--- src/rtl/hlsm_sched_param.sv ---
// hlsm_sched_param: parametrised multi-cycle scheduled datapath.
// Computes d=a+b, e=a+c, f=a-b, eq=(d==e), lt=(d<e),
// g=lt?d:e, h=eq?g:f, x=g<<lt, z=h>>eq (arithmetic if ARITH_SHR).
// Schedule: IDLE -> CALC -> CMP -> WAIT(xWAIT_CYCLES) -> SEL -> OUT -> IDLE.
// Ports:
//   Clk      rising-edge clock
//   Rst      asynchronous reset, active-high
//   Start    job request, sampled only in IDLE
//   a,b,c    signed operands, latched with an accepted Start
//   Busy     high while not IDLE (decoded from state)
//   Done     one-cycle pulse when x,z carry a new result
//   x,z      registered signed results
module hlsm_sched_param #(
    parameter int unsigned DATAWIDTH   = 32,
    parameter int unsigned WAIT_CYCLES = 5,
    parameter int unsigned ARITH_SHR   = 1
) (
    input  logic                        Clk,
    input  logic                        Rst,
    input  logic                        Start,
    input  logic signed [DATAWIDTH-1:0] a,
    input  logic signed [DATAWIDTH-1:0] b,
    input  logic signed [DATAWIDTH-1:0] c,
    output logic                        Busy,
    output logic                        Done,
    output logic signed [DATAWIDTH-1:0] x,
    output logic signed [DATAWIDTH-1:0] z
);

    localparam int unsigned CW        = 8;
    localparam int unsigned WAIT_INIT = (WAIT_CYCLES > 0) ? (WAIT_CYCLES - 1) : 0;

    typedef enum logic [2:0] {
        S_IDLE = 3'd0,
        S_CALC = 3'd1,
        S_CMP  = 3'd2,
        S_WAIT = 3'd3,
        S_SEL  = 3'd4,
        S_OUT  = 3'd5
    } state_t;

    state_t state, state_n;

    logic signed [DATAWIDTH-1:0] ra, rb, rc;
    logic signed [DATAWIDTH-1:0] d, e, f, g;
    logic                        eq, lt;
    logic [CW-1:0]               cnt;

    logic signed [DATAWIDTH-1:0] h_c;
    logic signed [DATAWIDTH-1:0] x_n;
    logic signed [DATAWIDTH-1:0] z_n;

    // State register
    always_ff @(posedge Clk or posedge Rst) begin
        if (Rst) state <= S_IDLE;
        else     state <= state_n;
    end

    // Next-state logic; unused encodings fall back to IDLE
    always_comb begin
        state_n = state;
        case (state)
            S_IDLE: if (Start) state_n = S_CALC;
            S_CALC: state_n = S_CMP;
            S_CMP:  state_n = (WAIT_CYCLES == 0) ? S_SEL : S_WAIT;
            S_WAIT: if (cnt == '0) state_n = S_SEL;
            S_SEL:  state_n = S_OUT;
            S_OUT:  state_n = S_IDLE;
            default: state_n = S_IDLE;
        endcase
    end

    assign Busy = (state != S_IDLE);

    // Result-stage combinational terms
    always_comb begin
        h_c = eq ? g : f;
        x_n = g << lt;
        z_n = (ARITH_SHR != 0) ? (h_c >>> eq) : (h_c >> eq);
    end

    // Datapath registers, each updated only in its scheduled state
    always_ff @(posedge Clk or posedge Rst) begin
        if (Rst) begin
            ra   <= '0;
            rb   <= '0;
            rc   <= '0;
            d    <= '0;
            e    <= '0;
            f    <= '0;
            g    <= '0;
            eq   <= 1'b0;
            lt   <= 1'b0;
            cnt  <= '0;
            x    <= '0;
            z    <= '0;
            Done <= 1'b0;
        end else begin
            Done <= 1'b0;
            case (state)
                S_IDLE: begin
                    if (Start) begin
                        ra <= a;
                        rb <= b;
                        rc <= c;
                    end
                end
                S_CALC: begin
                    d <= ra + rb;
                    e <= ra + rc;
                    f <= ra - rb;
                end
                S_CMP: begin
                    eq  <= (d == e);
                    lt  <= (d < e);
                    cnt <= CW'(WAIT_INIT);
                end
                S_WAIT: begin
                    if (cnt != '0) cnt <= cnt - CW'(1);
                end
                S_SEL: begin
                    g <= lt ? d : e;
                end
                S_OUT: begin
                    x    <= x_n;
                    z    <= z_n;
                    Done <= 1'b1;
                end
                default: ;
            endcase
        end
    end

endmodule

--- config.mk ---
export PLATFORM = asap7
export DESIGN_NAME = hlsm_sched_param
export DESIGN_NICKNAME = d
export VERILOG_FILES = /design/src/rtl/hlsm_sched_param.sv
export SDC_FILE = /design/constraint.sdc
export NUM_CORES = 1
export LEC_CHECK = 0
export CORE_ASPECT_RATIO = 0.7
export CORE_MARGIN = 1
export CORE_UTILIZATION = 58
export CORNER = TC
export CTS_CLUSTER_SIZE = 24
export DETAILED_ROUTE_END_ITERATION = 7
export DONT_BUFFER_PORTS = 1
export GPL_TIMING_DRIVEN = 0
export HOLD_SLACK_MARGIN = 12.0
export PLACE_DENSITY_LB_ADDON = 0.3
export SETUP_SLACK_MARGIN = 10.0
export SYNTH_ARGS = -nofsm -noshare
export SYNTH_HDL_FRONTEND = slang
export SYNTH_SLANG_ARGS = --single-unit
--- constraint.sdc ---
# times in ps, capacitances in fF
create_clock -name Clk -period 900 [get_ports Clk]
set_input_delay 90 -clock Clk [delete_from_list [all_inputs] [get_ports Clk]]
set_output_delay 90 -clock Clk [all_outputs]
set_load 1 [all_outputs]
==> results of run 1 <==
==> metal layers <==
metal	routed length (um)	vias up	GRT usage, %
M7	0	-	0
M6	4	0	0
M5	182	4	2.06
M4	1140	173	4.17
M3	3050	1761	24.9
M2	2410	11765	34.2
M1	-	7675	-
==> tightest hold or removal path: cells and delay by family <==
family / cells / cell delay (ps)
compound gates: 1 / 8
buf+inv: 1 / 16
simple gates: 1 / 11
==> final timing paths <==
kind	to	slack, ps	cells after the start
worst max-delay path	d[24]	430	11
worst min-delay path	rb[11]	18	3
min in group asynchronous	x[28]	30	3
max in group asynchronous	ra[8]	582	6
worst max register to register	d[24]	430	11
worst min register to register	cnt[7]	64	1
==> cells by family after synthesis <==
family	Yosys count	share of synthesized area [%]
xor gates and xnor gates	184	10.0
AOI/OAI and AO/OA	662	23.8
buffers and inverters	342	6.58
other	1	0.0148
DFF	301	38.6
and+or+nand+nor	547	16.6
adders and majority gates	96	4.35
==> state kept, by name (all words and copies together) (netlist names), 8 cells and up <==
register / flops
x: 32
rc: 32
z: 32
cnt: 8
f: 31
d: 32
ra: 32
g: 32
rb: 32
e: 32
==> metrics by stage <==
step	utilization [%]	hold WS (ps)	instance area (um2)	worst slack (ps)
detailed placement	62.8	63.7	315	441
CTS	65.5	16.3	329	435
global route	65.5	12.7	329	418
finish	65.5	18.5	329	430
floorplan	-	56.8	309	401
global placement	62.5	62.4	314	247
==> cell usage in the layout, fill, tap and decap left out, types with 3 or more instances in the layout <==
| cell | instances |
|---|---|
| DFFASRHQNx1 | 301 |
| TIEHIx1 | 301 |
| NAND2x1 | 240 |
| BUFx2 | 223 |
| OA21x2 | 220 |
| AO21x1 | 208 |
| INVx1 | 207 |
| OA211x2 | 131 |
| XNOR2x2 | 109 |
| MAJx2 | 91 |
| OR2x2 | 77 |
| AND2x2 | 73 |
| NOR2x1 | 65 |
| XOR2x2 | 63 |
| OR3x1 | 34 |
| OAI21x1 | 25 |
| AOI21x1 | 23 |
| AND3x1 | 19 |
| BUFx16f | 14 |
| AND4x1 | 12 |
| AO221x1 | 12 |
| XNOR2x1 | 12 |
| AO22x1 | 9 |
| OR4x1 | 7 |
| BUFx6f | 6 |
| AND5x1 | 6 |
| AOI211x1 | 6 |
| BUFx8 | 6 |
| OA31x2 | 5 |
| AO32x1 | 5 |
| BUFx3 | 4 |
| AOI22x1 | 4 |
| OA22x2 | 4 |
| NOR3x1 | 4 |
| NAND3x1 | 3 |
| AO211x2 | 3 |
| FAx1 | 3 |
| BUFx24 | 3 |
==> area by class of cell <==
class / instances / area share, %
Buffer: 134 / 3.15
Clock buffer: 24 / 1.85
Clock inverter: 4 / 0.124
Inverter: 208 / 2.80
Multi-Input combinational cell: 1489 / 49.3
Sequential cell: 301 / 34.7
Tap cell: 173 / 1.53
Tie cell: 301 / 4.00
Timing Repair Buffer: 102 / 2.59
==> flow_metrics.py, run 1 <==
metrics = {
    "floorplan": {
        "core_area_um2": 502,
        "die_area_um2": 605,
        "std_cell_rows": 69,
        "fp.dieH_um": 20.9,
        "initial_core_util_pct": 58.9,
        "fp.dieW_um": 29.0,
        "io_pins": 165,
    },
    "global_route": {
        "grt_max_degree": 103,
        "track_usage_pct": 13.3,
        "grt_pass1_vias": 18739,
        "grt_overflow": 0,
        "grt_pass1_wl_mm": 10.2,
    },
    "setup_path": {
        "startpoint_type": "flip-flop",
        "crit_type": "reg2reg",
        "worstPathRequired_ps": 971,
        "setup.worst_path.start": "ra[1]",
        "cpMostUsedCell": "OA21x2",
        "crit_path_max_fanout": 6,
        "path_cells": "INVx1, FAx1, MAJx2, OA21x2, OA211x2, OA21x2, OA31x2, OA21x2, OA31x2, XNOR2x1, OA21x2",
        "r2r-start": "ra[1]",
        "max_stage_delay_ps": 75,
        "path_delay_family": "compound AO/OA/AOI/OAI gates",
        "end_kind": "flip-flop",
        "crit_arrival_ps": 540,
        "slowest_stage": "DFFASRHQNx1",
        "critPathBufInv": 1,
    },
    "route": {
        "routed_wl_mm": 6.79,
        "wire_per_inst_um": 2.48,
        "drt_iter0_drc": 643,
        "ant_nets": 0,
        "routed_via_density": 7.81,
        "drc": 0,
        "drtPass1Iterations": 4,
        "vias": 21378,
    },
    "timing": {
        "rsz0062_at_grt": "false",
        "period_needed_ps": 470,
        "drv_slew": 0,
        "tightest_slew_ps": 306,
        "finClkSkew_ps": 10.6,
        "final-hold-violation-count": 0,
        "setup_viol": 0,
        "fin_tns_setup_ps": 0,
        "fin_crit_sh_pct": 52.2,
        "slew_headroom_pct": 4.26,
        "clock.fmax_ghz": 2.13,
    },
    "finish": {
        "drive_gt1_share_pct": 41.1,
        "fin_nets": 2656,
        "nFillCells": 2623,
        "multi_input_area_um2": 162,
        "regArea_um2": 114,
        "fin_cells": 2736,
        "area_growth_pct": 11.3,
        "antenna_cells": 0,
    },
    "clock_network": {
        "cts_tree": "built",
        "clkLatencyLatePin_ps": 92,
        "cts_hold_buf": 99,
        "cts_resized": 0,
        "ctsHtreeMaxLevel": 1,
        "path_clk_slew_ps": 19,
        "cts.sinks": 301,
        "clockBufferDepth": 3,
        "cts_buffers": 17,
        "cts_setup_buffers": 0,
        "cts-root-buf": "BUFx8",
    },
    "worst_hold_path": {
        "min_path_type": "in2reg",
        "worstHoldStart": "b[11]",
    },
    "place": {
        "hpwl_mm": 5.49,
        "portBuffers": 0,
        "place_inst": 2609,
        "routabilityCongestion": 0.623,
    },
    "synthesis": {
        "synth_top_flop_cell": "DFFASRHQNx1",
        "synth_top_area_cell": "DFFASRHQNx1",
        "synth_seq_cells": 301,
        "synth.avg_cell_area_um2": 0.139,
        "yosysMostFrequentCell": "DFFASRHQNx1",
        "synth_common_cells": "301 x DFFASRHQNx1, 240 x NAND2x1, 220 x OA21x2",
        "yosysWarnings": 1,
        "synth.distinct_cells": 48,
        "synthCells": 2133,
        "yosys.area.top_type_share_pct": 38.6,
        "netlist_area_um2": 296,
        "synth_area_leaders": "DFFASRHQNx1 39%, OA21x2 7.6%, NAND2x1 7.1%",
        "synth.yosys.seq_area_share_pct": 38.6,
        "async_flop_share_pct": 100,
    },
    "job": {
        "drv_cap": 0,
    },
    "status": {
        "outcome": "completed",
    },
}
Power of run 1 is not shown: default switching activity piles up to over one toggle a cycle in this logic, so the estimate is an artifact.
==> run 2: changes to the inputs <==
ABC_AREA = 1   (was not set)
clock period = 400 ps   (was 900 ps; I/O delays follow)
==> flow_metrics.py, run 2 <==
metrics = {
    "setup_path": {
        "crit_type": "reg2reg",
        "worstPathRequired_ps": 467,
        "startpoint_type": "flip-flop",
        "crit_arrival_ps": 449,
        "r2r-start": "state[1]",
        "max_stage_delay_ps": 79,
        "end_kind": "flip-flop",
        "crit_path_max_fanout": 10,
        "setup.worst_path.start": "state[1]",
        "slowest_stage": "DFFASRHQNx1",
        "reg2reg_slack_ps": 18,
        "cpMostUsedCell": "BUFx2",
        "reg2reg_depth": 6,
        "path_cells": "AND3x1, NAND2x1, BUFx2, BUFx2, OA21x2, BUFx2",
    },
    "power_and_ir_drop": {
        "p_total_w": 0.00871,
        "p_leak_nw": 264,
        "irDropWorstVdd_uv": 7710,
        "cellPowerDensity_nw_per_um2": 23000,
    },
    "timing": {
        "final-hold-violation-count": 0,
        "fin_crit_sh_pct": 95.4,
        "holdWs_ps": 15.6,
        "rsz0062_at_grt": "false",
        "setup_viol": 0,
        "tightest_slew_ps": 216,
        "slew_headroom_pct": 32.6,
        "drv_slew": 0,
        "period_needed_ps": 382,
        "clock.fmax_ghz": 2.62,
        "finClkSkew_ps": 10.9,
    },
    "clock_network": {
        "path_clk_slew_ps": 19,
        "cts.sinks": 301,
        "clkLatencyLatePin_ps": 92,
        "clockBufferDepth": 3,
        "ctsHtreeMaxLevel": 1,
        "cts_tree": "built",
        "cts-root-buf": "BUFx8",
        "cts_buffers": 17,
    },
    "floorplan": {
        "initial_core_util_pct": 58.6,
        "core_area_um2": 559,
        "io_pins": 165,
        "fp.dieH_um": 21.9,
        "std_cell_rows": 73,
        "fp.dieW_um": 30.4,
        "die_area_um2": 665,
    },
    "route": {
        "wire_per_inst_um": 2.59,
        "drtPass1Iterations": 4,
        "drt-m2-wl_mm": 2.87,
        "wl_m3_mm": 4.12,
        "vias": 25785,
        "drt_iter0_drc": 461,
        "routed_wl_mm": 8.80,
        "wl_m4_mm": 1.58,
        "ant_nets": 0,
        "drc": 0,
        "routed_via_density": 7.59,
    },
    "synthesis": {
        "synth.yosys.seq_area_share_pct": 34.9,
        "synthCells": 2534,
        "synth_top_flop_cell": "DFFASRHQNx1",
        "netlist_area_um2": 327,
        "synth.distinct_cells": 39,
        "synth_top_area_cell": "DFFASRHQNx1",
        "synth.avg_cell_area_um2": 0.129,
        "yosys.area.top_type_share_pct": 34.9,
        "yosysWarnings": 1,
        "synth_common_cells": "325 x INVx1, 323 x NAND2x1, 301 x DFFASRHQNx1",
        "synth_seq_cells": 301,
        "synth_area_leaders": "DFFASRHQNx1 35%, NAND2x1 8.6%, NOR2x1 7.5%",
        "yosysMostFrequentCell": "INVx1",
        "async_flop_share_pct": 100,
    },
    "worst_hold_path": {
        "min_path_type": "in2reg",
        "min_path_cells": 5,
        "worstHoldStart": "b[21]",
    },
    "finish": {
        "regArea_um2": 114,
        "final_common_cell": "BUFx2",
        "multi_input_area_um2": 188,
        "fin_cells": 3399,
        "final_cell_mix": "440 x BUFx2, 323 x NAND2x1, 322 x INVx1, 301 x DFFASRHQNx1, 301 x TIEHIx1",
        "drive_gt1_share_pct": 29.8,
        "nFillCells": 2755,
        "fin_nets": 3309,
        "antenna_cells": 0,
        "area_growth_pct": 15.8,
    },
    "status": {
        "outcome": "completed",
    },
    "global_route": {
        "grt_pass1_wl_mm": 13.1,
        "track_usage_pct": 15.7,
        "grt_pass1_vias": 22890,
        "grt_overflow": 0,
        "grt_max_degree": 99,
    },
    "place": {
        "portBuffers": 0,
        "routabilityCongestion": 0.632,
        "hpwl_mm": 6.90,
        "place_inst": 3020,
    },
    "job": {
        "drv_cap": 0,
    },
}
## run 2: per-stage QoR
step                      setup slack, ps  TNS [ps]  utilization, %  cell area (um2)
final                                18.5         0            67.8              379
after global placement              -28.9     -3890            61.9              346
after global routing                 12.2         0            67.8              379
after detailed placement             6.47         0            62.1              347
after floorplan                      48.9         0               -              341
after CTS                            17.3         0            67.8              379
## run 2: cell families (layout without fill, tap and decap cells)
family / after synthesis / after routing / share of synthesized area [%]
buffers and inverters: 453 / 835 / 7.64
and+or+nand+nor: 811 / 811 / 22.6
xor gates and xnor gates: 176 / 176 / 8.67
AOI/OAI and AO/OA: 766 / 766 / 25.2
other: 1 / 301 / 0.0134
adders and majority gates: 26 / 26 / 1.11
DFF: 301 / 301 / 34.9
## run 2: path summary, 6_finish.rpt
kind | end
worst min register to register | x[31]
max in group asynchronous | rb[6]
worst max register to register | rc[24]
min in group asynchronous | d[23]
worst max-delay path | rc[24]
worst min-delay path | rb[21]
## run 2: timing repair
action | in CTS | in global routing
setup endpoints to repair | 4 | 4
pin swaps | 4 | 2
setup buffers | 2 | 1
gates resized for setup | 2 | 2
hold buffers | 348 | 0
hold endpoints to repair | 397 | 0
## run 2: routing by layer
metal,vias to the layer above,track usage (%)
M1,9191,-
M2,14081,37.0
M3,2310,31.0
M4,201,6.54
M5,2,2.23
M6,0,0
M7,-,0
## run 2: worst max-delay path, delay by kind of cell (launching register included)
family	cells	cell delay, ps
AOI/OAI and AO/OA	1	32
DFF	1	79
and+or+nand+nor	2	115
buffers and inverters	3	121
## run 2: layout make-up
class                           instances  area share [%]
Clock buffer                           20            1.38
Tap cell                              183            1.41
Sequential cell                       301            30.1
Multi-Input combinational cell       1779            49.7
Timing Repair Buffer                  354            7.12
Inverter                              330            3.87
Clock inverter                          8           0.188
Tie cell                              301            3.47
Buffer                                123            2.78
## run 2: report_power, final
| group | internal (W) | total [W] | switching, W |
|---|---|---|---|
| Combinational | 0.00256 | 0.00624 | 0.00367 |
| Clock | 0.000284 | 0.000611 | 0.000327 |
| Sequential | 0.00148 | 0.00187 | 0.000389 |
| Total | 0.00432 | 0.00871 | 0.00439 |
(Power assumes the default switching activity.)
==> run 3: changes to the inputs <==
CAP_MARGIN = 25   (was not set)
MAX_ROUTING_LAYER = M5   (was not set)
==> flow_metrics.py, run 3 (synthesis gave the netlist of run 2 again) <==
metrics = {
    "setup_path": {
        "worstPathRequired_ps": 466,
        "cpMostUsedCell": "BUFx2",
        "r2r-start": "state[1]",
        "crit_arrival_ps": 445,
        "reg2reg_depth": 6,
        "critPathBufInv": 3,
        "path_cells": "AND3x1, NAND2x1, BUFx2, BUFx2, OA21x2, BUFx2",
        "r2r_end": "rc[24]",
        "startpoint_type": "flip-flop",
        "crit_path_max_fanout": 10,
        "crit_type": "reg2reg",
        "end_kind": "flip-flop",
        "path_delay_family": "buffers and inverters",
        "reg2reg_slack_ps": 21,
        "max_stage_delay_ps": 79,
        "slowest_stage": "DFFASRHQNx1",
    },
    "power_and_ir_drop": {
        "power.share.sequential_pct": 21.4,
        "pwr-share-clk_pct": 7.0,
        "irDropWorstVdd_uv": 7630,
        "p_leak_nw": 265,
        "internal_power_w": 0.00434,
        "p_sw_share_pct": 50.3,
        "combPwrFrac_pct": 71.7,
        "cellPowerDensity_nw_per_um2": 23000,
        "p_switching_w": 0.00440,
    },
    "route": {
        "drt_iter0_drc": 525,
        "vias": 25916,
        "wire_per_inst_um": 2.59,
        "routed_wl_mm": 8.81,
        "drtPass1Iterations": 4,
        "ant_nets": 0,
        "drc": 0,
        "routed_via_density": 7.61,
    },
    "finish": {
        "final_cell_mix": "442 x BUFx2, 323 x NAND2x1, 322 x INVx1, 301 x DFFASRHQNx1, 301 x TIEHIx1",
        "multi_input_area_um2": 188,
        "nFillCells": 2752,
        "drive_gt1_share_pct": 30.0,
        "area_growth_pct": 15.9,
        "fin_nets": 3315,
        "utilization_pct": 67.9,
        "regArea_um2": 114,
        "design_area_um2": 380,
        "antenna_cells": 0,
        "final_common_cell": "BUFx2",
    },
    "global_route": {
        "grt_pass1_wl_mm": 13.1,
        "grt_max_degree": 99,
        "grt_overflow": 0,
        "grt_pass1_vias": 22829,
        "track_usage_pct": 20.4,
    },
    "clock_network": {
        "ctsHtreeMaxLevel": 1,
        "cts_buffers": 17,
        "cts.sinks": 301,
        "clockBufferDepth": 3,
        "cts_tree": "built",
        "clkLatencyLatePin_ps": 92,
        "cts-root-buf": "BUFx8",
        "path_clk_slew_ps": 19,
    },
    "place": {
        "routabilityCongestion": 0.731,
        "hpwl_mm": 6.90,
        "portBuffers": 0,
        "placed_area_um2": 347,
        "place_ws_ps": 6.38,
    },
    "status": {
        "outcome": "completed",
    },
    "timing": {
        "final-hold-violation-count": 0,
        "clock.fmax_ghz": 2.64,
        "fin_tns_setup_ps": 0,
        "finClkSkew_ps": 11.4,
        "setup_ws_ps": 21.0,
        "drv_slew": 0,
        "period_needed_ps": 379,
        "rsz0062_at_grt": "false",
        "slew_headroom_pct": 33.2,
        "tightest_slew_ps": 214,
        "fin_crit_sh_pct": 94.8,
        "setup_viol": 0,
    },
    "worst_hold_path": {
        "holdPathEnd": "rb[21]",
        "min_path_cells": 5,
        "worstHoldStart": "b[21]",
        "min_path_type": "in2reg",
    },
    "floorplan": {
        "initial_core_util_pct": 58.6,
        "die_area_um2": 665,
        "std_cell_rows": 73,
        "fp.dieW_um": 30.4,
        "io_pins": 165,
        "fp.dieH_um": 21.9,
        "core_area_um2": 559,
    },
    "job": {
        "drv_cap": 0,
    },
}
-- run 3: changes by cell type in the layout (fill, tap and decap cells not counted), sizes merged --
cell  previous run  this run
BUF            497       503
-- run 3: area by class of cell --
type	count	share of cell area, %
sequential	301	30.1
tie	301	3.47
tap	183	1.41
inverter	330	3.86
multi-input combinational	1779	49.6
timing repair buffer	360	7.25
buffer	123	2.78
clock buffer	20	1.38
clock inverter	8	0.188
-- run 3: power groups by stage --
stage,clock [W],combinational (W),sequential [W]
2_1_floorplan,0,0.00509,0.00183
3_3_place_gp,0,0.00580,0.00188
3_5_place_dp,0,0.00588,0.00188
4_1_cts,0.000610,0.00614,0.00186
5_1_grt,0.000634,0.00646,0.00189
6_report,0.000610,0.00626,0.00187
-- run 3: tightest hold or removal path, cell delays in order --
cell    delay (ps)
BUFx2           16
AND3x1          15
BUFx2           17
AO21x1          17
BUFx2           18
-- run 3: worst max path at each step --
| stage | cells past startpoint | slack [ps] | end | startpoint |
|---|---|---|---|---|
| floorplan | 13 | 49 | f[22] | ra[0] |
| global placement | 1 | -29 | cnt[2] | Rst |
| detailed placement | 14 | 6 | f[26] | ra[0] |
| CTS | 14 | 12 | f[26] | ra[0] |
| global route | 6 | 14 | ra[26] | state[1] |
| finish | 6 | 21 | rc[24] | state[1] |
-- run 3: per-stage QoR --
step | instances | power [W] | hold slack (ps)
after CTS | 3401 | 0.00862 | 12.1
after global routing | 3405 | 0.00898 | 12.7
after global placement | 3017 | 0.00769 | 50.8
final | 3405 | 0.00874 | 16.1
after detailed placement | 3020 | 0.00776 | 31.1
after floorplan | 2834 | 0.00692 | 50.7
-- run 3: routing by layer --
| metal | wire [um] | track usage [%] |
|---|---|---|
| M2 | 2900 | 37.3 |
| M3 | 4140 | 31.0 |
| M4 | 1540 | 6.27 |
| M5 | 231 | 2.23 |
| M6 | 0 | - |
| M7 | 0 | - |
-- run 3: repair_timing --
item / 4_1_cts / 5_1_grt
endpoints found under the hold margin: 397 / 1
gates resized for setup: 2 / 2
setup buffers: 4 / 3
pin swaps: 3 / 3
hold buffers: 349 / 1
setup endpoints to repair: 4 / 6
